$ cat src/rtl/simd_add_arbiter.sv
// Two-requester round-robin front end sharing one registered packed-SIMD lane adder.
// Latency: 1 cycle from operand accept to out_valid. Backpressure: a full, stalled result register drops both readies.
// Optional SIMD_ADD_SAT_EN selects unsigned per-lane saturation instead of modulo wrap.
module simd_add_arbiter #(
    parameter int NUM_LANES = 4,
    parameter int LANE_W    = 8,
    localparam int DATA_W   = NUM_LANES * LANE_W
) (
    input  logic              clk,
    input  logic              rst,
    input  logic              req0_valid,
    output logic              req0_ready,
    input  logic [DATA_W-1:0] req0_x,
    input  logic [DATA_W-1:0] req0_y,
    input  logic              req1_valid,
    output logic              req1_ready,
    input  logic [DATA_W-1:0] req1_x,
    input  logic [DATA_W-1:0] req1_y,
    output logic              out_valid,
    input  logic              out_ready,
    output logic [DATA_W-1:0] out_sum,
    output logic              out_src
);

    typedef enum logic {
        ST_EMPTY = 1'b0,
        ST_FULL  = 1'b1
    } state_e;

    state_e            state_q, state_d;
    logic [DATA_W-1:0] sum_q, sum_d;
    logic              src_q, src_d;
    logic              last_grant_q, last_grant_d;

    logic              slot_free;
    logic              grant_vld;
    logic              grant_id;
    logic              transfer;
    logic [DATA_W-1:0] sel_x;
    logic [DATA_W-1:0] sel_y;
    logic [DATA_W-1:0] lane_sum;

    // Arbitration; readies are masked during reset so nothing transfers then.
    always_comb begin
        slot_free = (state_q == ST_EMPTY) | out_ready;
        grant_id  = 1'b0;
        if (req0_valid && req1_valid) begin
            grant_id = ~last_grant_q;
        end else if (req1_valid) begin
            grant_id = 1'b1;
        end
        grant_vld  = ~rst & slot_free & (req0_valid | req1_valid);
        req0_ready = grant_vld & ~grant_id;
        req1_ready = grant_vld & grant_id;
        transfer   = (req0_valid & req0_ready) | (req1_valid & req1_ready);
        sel_x      = grant_id ? req1_x : req0_x;
        sel_y      = grant_id ? req1_y : req0_y;
    end

    genvar g;
    for (g = 0; g < NUM_LANES; g++) begin : g_lane
`ifdef SIMD_ADD_SAT_EN
        logic [LANE_W:0] wide;
        assign wide = {1'b0, sel_x[g*LANE_W +: LANE_W]} + {1'b0, sel_y[g*LANE_W +: LANE_W]};
        assign lane_sum[g*LANE_W +: LANE_W] = wide[LANE_W] ? {LANE_W{1'b1}} : wide[LANE_W-1:0];
`else
        assign lane_sum[g*LANE_W +: LANE_W] = sel_x[g*LANE_W +: LANE_W] + sel_y[g*LANE_W +: LANE_W];
`endif
    end

    always_ff @(posedge clk) begin
        if (rst) begin
            state_q      <= ST_EMPTY;
            sum_q        <= '0;
            src_q        <= 1'b0;
            last_grant_q <= 1'b1;
        end else begin
            state_q      <= state_d;
            sum_q        <= sum_d;
            src_q        <= src_d;
            last_grant_q <= last_grant_d;
        end
    end

    // A transfer wins over a consume so simultaneous load/drain keeps the register full.
    always_comb begin
        state_d      = state_q;
        sum_d        = sum_q;
        src_d        = src_q;
        last_grant_d = last_grant_q;
        if (transfer) begin
            state_d      = ST_FULL;
            sum_d        = lane_sum;
            src_d        = grant_id;
            last_grant_d = grant_id;
        end else if (state_q == ST_FULL && out_ready) begin
            state_d = ST_EMPTY;
        end
    end

    always_comb begin
        out_valid = (state_q == ST_FULL);
        out_sum   = sum_q;
        out_src   = src_q;
    end

endmodule

$ cat config.mk
export PLATFORM = asap7
export DESIGN_NAME = simd_add_arbiter
export DESIGN_NICKNAME = d
export VERILOG_FILES = /design/src/rtl/simd_add_arbiter.sv
export SDC_FILE = /design/constraint.sdc
export NUM_CORES = 1
export LEC_CHECK = 0
export ABC_AREA = 1
export BUFFER_PORTS_ARGS = -buffer_cell BUFx2_ASAP7_75t_R
export CAP_MARGIN = 20
export CELL_PAD_IN_SITES_DETAIL_PLACEMENT = 1
export CELL_PAD_IN_SITES_GLOBAL_PLACEMENT = 2
export CORE_MARGIN = 1
export CORE_UTILIZATION = 33
export CORNER = TC
export CTS_BUF_LIST = BUFx8_ASAP7_75t_R BUFx16f_ASAP7_75t_R
export CTS_CLUSTER_DIAMETER = 15
export DETAILED_ROUTE_END_ITERATION = 16
export PLACE_DENSITY_LB_ADDON = 0.05
export REMOVE_ABC_BUFFERS = 1
export SKIP_CTS_REPAIR_TIMING = 1
export SYNTH_ARGS = -nofsm -noshare
export SYNTH_HDL_FRONTEND = slang
export SYNTH_SLANG_ARGS = --single-unit
$ cat constraint.sdc
# times in ps, capacitances in fF
create_clock -name clk -period 885 [get_ports clk]
set_input_delay 0 -clock clk [delete_from_list [all_inputs] [get_ports clk]]
set_output_delay 0 -clock clk [all_outputs]
set_load 5 [all_outputs]
==> reports/metrics.yaml, run 1 <==
run_status:
  status: "completed"
route:
  route.m4.wl_um: 89
  vias: 5435
  via_per_inst: 5.66
  wl_m3_um: 726
  drtIter0Drc: 46
  m2_length_um: 659
  wl_um: 1560
  firstDrtPassIters: 4
  drc: 0
  routedWlPerCell_um: 1.62
  antenna_left: 0
yosys:
  syn-cell-area_sq_um: 70.3
  synth_fa_ha_area_share_pct: 0.767
  synth-simple-area-share_pct: 37.5
  yosysWarnings: 1
  synthCells: 698
  synthXorXnorAreaFrac_pct: 11.7
  yosysSeqAreaShare_pct: 14.5
  synth_compound_area_share_pct: 22.9
  synth_comb_area_leader: "simple AND/OR/NAND/NOR gates"
  synth_cell_type_count: 31
  syn_area_per_cell_sq_um: 0.101
  ys_ff_latch: 35
timing:
  fin_crit_sh_pct: 52.6
  skew_ps: 1.57
  tns_ps: 0
  slew_violations: 0
  worst_pin_slew_ps: 256
  holdWs_ps: 4.33
  fin_crit_ps: 465
  hold_viol: 0
  max_freq_ghz: 2.15
  setup-violations-final: 0
  slew_headroom_pct: 20.1
  setup_slack_ps: 420
  rsz0062_at_grt: "false"
hold_path:
  hold_depth: 4
  holdPathEnd: "out_valid"
  min_path_type: "in -> reg"
  worstHoldStart: "out_ready"
floorplanning:
  design.portCount: 169
  fp.coreArea_sq_um: 208
  rows: 53
  dieArea_sq_um: 276
  initial_core_util_pct: 33.8
  die_w_um: 16.6
  die_h_um: 16.6
setup_path:
  r2r_end: "out_sum[12]"
  path_cells: "OAI21x1 -> BUFx6f -> NAND2x1 -> NAND2x1 -> NAND2x1 -> INVx1 -> FAx1 -> INVx1 -> NAND2x1 -> NAND2x1 -> XOR2x2 -> OA21x2"
  crit_type: "reg -> reg"
  path_max_fanout: 96
  cpMaxStageDelayCell: "DFFHQNx1"
  arrival_ps: 500
  start_kind: "flip-flop"
  critPathCaptureType: "flip-flop"
  regToRegSetupSlack_ps: 420
  crit_top_cell: "NAND2x1"
  cpPeakStageDelay_ps: 64
  critPathRequiredTime_ps: 920
  reg2reg_from: "last_grant_q"
  reg2reg_depth: 12
grt:
  grt_pass1_vias: 5729
  grt_pass1_wl_um: 2570
  grtUsageTotal_pct: 6.90
  gr-total-overflow: 0
  grt_max_degree: 97
clock_network:
  h-tree-depth: 2
  cts_made_buffers: 5
  cts-root-buf: "BUFx8"
  cts.sinks: 35
  cts_buffer_depth: 2
  cts_tree: "done"
  clk_latency_ps: 46
  clkSlewWorstSetupHoldPaths_ps: 14
power_and_ir_drop:
  p_per_area_mw_per_mm2: 3070
  ir_worst_vdd_mv: 0.816
  leakage_nw: 60.6
finish:
  final_common_cell: "NAND2x1"
  antenna_cells: 0
  fill_cells: 1523
  area_delta_synth_final_pct: 20.5
  drive_gt1_share_pct: 31.9
  fin_nets: 989
  final_util_pct: 40.8
  final_cell_mix: "218 x NAND2x1, 169 x BUFx2, 147 x INVx1"
  final_cells: 961
flow_run:
  cap_viol_max_count: 0
placement:
  place_hpwl_um: 1350
  place_congestion: 0.557
  dp.cells: 951
  pre_cts_slack_ps: 411
  portBuffers: 168
flip-flops by register name, indices dropped and copies added (netlist names):
signal / cells
out_sum: 32
out_src: 1
out_valid: 1
last_grant_q: 1
Yosys cell counts, drive strengths merged:
master  instances  area, sq um
NAND2         218         19.1
INV           145         6.34
NOR2           51         4.52
OAI21          47         5.48
AOI21          44         5.13
XOR2           38         6.11
DFFHQN         35         10.2
BUF            25         2.54
OA21           20         2.04
AO21           16         1.40
AND2           14         1.22
XNOR2          13         2.10
AO22            6        0.816
AO32            6        0.700
NAND3           6        0.962
OR2             5        0.437
FA              2        0.408
OAI22           2        0.292
AND3            1       0.0875
AOI22           1        0.146
MAJ             1        0.131
OA211           1        0.117
OR3             1       0.0875
where the power goes:
part           switching (W)  internal, W  leakage, nW
Sequential        0.00000329    0.0000596         7.99
Combinational      0.0000931    0.0000686         51.3
Clock              0.0000158    0.0000199         1.30
Total               0.000112     0.000148         60.6
worst max-delay path by stage:
| stage | cells after the start | to | startpoint | slack [ps] |
|---|---|---|---|---|
| after global routing | 12 | out_sum[12] | last_grant_q | 398 |
| after global placement | 13 | out_sum[12] | last_grant_q | 423 |
| after floorplan | 8 | out_sum[12] | last_grant_q | 159 |
| after detailed placement | 13 | out_sum[12] | last_grant_q | 411 |
| after CTS | 13 | out_sum[12] | last_grant_q | 414 |
| final | 12 | out_sum[12] | last_grant_q | 420 |
layer usage:
layer	global-route usage (%)	up-vias	share of wire [%]
M1	-	2402	-
M2	15.3	2740	42
M5	2.52	0	5.4
M4	1.77	89	5.7
M3	13.9	204	47
M7	0	-	0
M6	0	0	0
critical path: cells and delay by family, from the launching register on:
| kind | cells | cell delay (ps) |
|---|---|---|
| adder cells (fa/ha/maj) | 1 | 38 |
| AND/OR/NAND/NOR | 5 | 128 |
| buffers and inverters | 3 | 86 |
| XOR/XNOR | 1 | 33 |
| flip-flops | 1 | 64 |
| AO/OA/AOI/OAI | 2 | 36 |
cells by family after synthesis:
| family | Yosys count |
|---|---|
| simple gates | 296 |
| compound gates | 143 |
| flops | 35 |
| xor+xnor | 51 |
| buf+inv | 170 |
| fa+ha+maj | 3 |
stage by stage:
stage                     total power (W)  cell area [sq um]
after CTS                        0.000263               84.6
after global placement           0.000226               83.6
after detailed placement         0.000227               83.6
after global routing             0.000272               84.8
after floorplan                  0.000197               67.8
final                            0.000260               84.8
layout make-up:
type,instances,area (sq um),area share (%)
Inverter,145,6.34,7.48
Tap cell,106,3.09,3.65
Multi-Input combinational cell,493,51.3,60.5
Sequential cell,35,10.2,12.0
Timing Repair Buffer,174,12.9,15.2
Clock buffer,5,0.875,1.03
Clock inverter,3,0.146,0.172
(Power assumes the default switching activity.)
==> inputs of run 2 (changes only) <==
Settings changed: ABC_AREA 1 to 0, CORE_UTILIZATION 33 to 32.
Clock period 885 ps to 430 ps, I/O delays scaled along.
==> run 2 against run 1 <==
Effect of this change:
- critical path depth fell by 3
- clock skew up 0.099 ps
- cell count fell by 15%
- fmax grew 23%
- routed wire length is 18% higher
- first-iteration DRC count grew 46%
- clock power grew to 2.6 times the previous value
==> reports/metrics.yaml, run 2 <==
setup_path:
  crit_type: "reg -> reg"
  start_kind: "flip-flop"
  arrival_ps: 423  # -77 ps
  critPathRequiredTime_ps: 476  # -444 ps
  path_max_fanout: 19  # -80%
  critPathCaptureType: "flip-flop"
  regToRegSetupSlack_ps: 53  # -367 ps
yosys:
  synth_top_area_share_pct: 15.8  # -11 points
  synthCells: 559  # -20%
  ys.flop_type: "DFFHQNx1"
  syn_area_per_cell_sq_um: 0.116  # +15%
  yosysWarnings: 1  # unchanged
  yosysSeqAreaShare_pct: 15.8  # +1.3 points
  synth_cell_type_count: 38  # +23%
  syn-cell-area_sq_um: 64.8  # -8.0%
  ys_ff_latch: 35  # unchanged
  synth_common_cells: "73 x AO21x1, 56 x OA211x2, 54 x AND2x2"
  yosysMostFrequentCell: "AO21x1"
  yosysTopAreaCell: "DFFHQNx1"
  async_flop_share_pct: 0  # unchanged
  synth_area_leaders: "DFFHQNx1 16%, XOR2x2 11%, OA211x2 10%"
finish:
  final_cell_mix: "171 x BUFx2, 73 x AO21x1, 56 x OA211x2"
  final_common_cell: "BUFx2"
  largest_reg_flops: 32  # unchanged
  fill_cells: 1355  # -11%
  fin_area_sq_um: 79.8  # -5.8%
  drive_gt1_share_pct: 56.7  # +25 points
  antenna_cells: 0  # unchanged
  area_delta_synth_final_pct: 23.3
  fin_nets: 849  # -14%
floorplanning:
  die_w_um: 16.2  # -2.3%
  design.portCount: 169  # unchanged
  rows: 52  # -1.9%
  die_h_um: 16.2  # -2.3%
  initial_core_util_pct: 32.6  # -1.2 points
  dieArea_sq_um: 263  # -4.5%
  fp.coreArea_sq_um: 199  # -4.4%
route:
  route.m4.wl_um: 115  # +29%
  drc: 0  # unchanged
  drtIter0Drc: 67  # +46%
  wl_um: 1840  # +18%
  vias: 5761  # +6.0%
  via_per_inst: 7.04  # +25%
  wl_m3_um: 865  # +19%
  antenna_left: 0  # unchanged
  m2_length_um: 756  # +15%
  firstDrtPassIters: 3  # -1
  routedWlPerCell_um: 2.24  # +38%
clock_network:
  clkSlewWorstSetupHoldPaths_ps: 16  # about the same
  cts_tree: "done"
  cts_made_buffers: 5  # unchanged
  cts-root-buf: "BUFx8"
  h-tree-depth: 2  # unchanged
  cts_buffer_depth: 2  # unchanged
  clk_latency_ps: 48  # +2 ps
  cts.sinks: 35  # unchanged
placement:
  pre_cts_slack_ps: 53.9  # -357 ps
  place_hpwl_um: 1480  # +9.5%
  portBuffers: 168  # unchanged
  place_congestion: 0.569  # +2.0%
  dpl_cell_area_sq_um: 78.4  # -6.2%
timing:
  setup-violations-final: 0  # unchanged
  slew_headroom_pct: 59.7  # +40 points
  worst_pin_slew_ps: 129  # -127 ps
  holdWs_ps: 3.38  # -0.951 ps
  hold_viol: 0  # unchanged
  fin_crit_sh_pct: 87.7  # +35 points
  skew_ps: 1.67  # +0.0993 ps
  slew_violations: 0  # unchanged
  max_freq_ghz: 2.65  # +23%
  rsz0062_at_grt: "false"
  fin_crit_ps: 377  # -88.1 ps
  setup_slack_ps: 52.8  # -367 ps
power_and_ir_drop:
  leakage_nw: 66.2  # +9.2%
  p_seq_share_pct: 26.1  # +2.0 points
  power_frac_comb_pct: 55.2  # -6.9 points
  p_int_w: 0.000317  # +110%
  p_per_area_mw_per_mm2: 6280  # +100%
  total_power_w: 0.000501  # +93%
  p_sw_share_pct: 36.8  # -6.3 points
  ir_worst_vdd_mv: 1.49  # +82%
  clockPowerShare_pct: 18.8  # +5.1 points
  power_switching_w: 0.000184  # +64%
grt:
  grt_pass1_vias: 5963  # +4.1%
  gr-total-overflow: 0  # unchanged
  grt_pass1_wl_um: 2880  # +12%
  grtUsageTotal_pct: 8.37  # +1.5 points
  grt_max_degree: 40  # -59%
hold_path:
  min_path_type: "in -> reg"
flow_run:
  cap_viol_max_count: 0  # unchanged
run_status:
  status: "completed"
-- run 2: changes by cell type in the layout (fill, tap and decap cells not counted), moves of 9 or more --
cell	previous run	this run
NAND2x1	218	18
INVx1	147	38
AO21x1	16	73
OA211x2	1	56
AND2x2	14	54
AOI21x1	44	8
OR3x1	1	34
NOR2x1	50	21
OAI21x1	47	19
AND3x1	1	20
OA21x2	20	6
XNOR2x2	12	24
MAJx2	1	10
OR2x2	5	14
-- run 2: area by class of cell --
cell class              count  area, sq um  share of cell area, %
clock buffers               6         1.20                   1.50
clock inverters             1       0.0729                 0.0913
inverters                  39         1.74                   2.17
multi-input cells         450         50.0                   62.7
flip-flops and latches     35         10.2                   12.8
well taps                 104         3.03                   3.80
repair buffers            183         13.6                   17.0
-- run 2: logic make-up (layout without fill, tap and decap cells) --
group | count (synthesis) | after routing | share of synthesized area, %
AOI/OAI and AO/OA | 196 | 196 | 33.5
and+or+nand+nor | 174 | 174 | 24.3
buffers and inverters | 74 | 229 | 6.98
xor gates and xnor gates | 68 | 68 | 16.8
DFF | 35 | 35 | 15.8
adders and majority gates | 12 | 12 | 2.66
-- run 2: metal layers --
metal | global-route usage (%) | part of all wire [%] | vias up
M7 | 0 | 0 | -
M3 | 17.2 | 47 | 270
M2 | 18.5 | 41 | 3106
M6 | 0 | 0 | 0
M5 | 2.81 | 5.3 | 0
M4 | 2.14 | 6.3 | 94
M1 | - | - | 2291
-- run 2: stage by stage --
step | utilization [%] | TNS (ps) | std cells
6_report | 40.2 | 0 | 818
3_3_place_gp | 39.4 | 0 | 808
3_5_place_dp | 39.4 | 0 | 808
2_1_floorplan | - | -3135 | 524
4_1_cts | 40.1 | 0 | 815
5_1_grt | 40.2 | 0 | 818
-- run 2: power by group through the flow --
| stage | clock network, W | registers (W) | logic, W |
|---|---|---|---|
| floorplan | 0 | 0.000134 | 0.000203 |
| global placement | 0 | 0.000134 | 0.000276 |
| detailed placement | 0 | 0.000134 | 0.000278 |
| CTS | 0.0000959 | 0.000131 | 0.000279 |
| global route | 0.0000997 | 0.000131 | 0.000290 |
| finish | 0.0000940 | 0.000131 | 0.000277 |
-- run 2: path summary, 6_finish.rpt --
path / startpoint / endpoint / depth (start not counted)
worst max register to register: last_grant_q / out_sum[14] / 9
worst min-delay path: req0_valid / out_valid / 4
worst max-delay path: last_grant_q / out_sum[14] / 9
worst min register to register: out_sum[20] / out_sum[20] / 2
-- run 2: critical path: stages, from the launching register on --
cell	delay, ps
DFFHQNx1	64
OA21x2	56
AND2x2	35
AO21x1	28
FAx1	37
AOI211x1	17
OA211x2	39
OA211x2	35
OR3x1	29
AO32x1	29
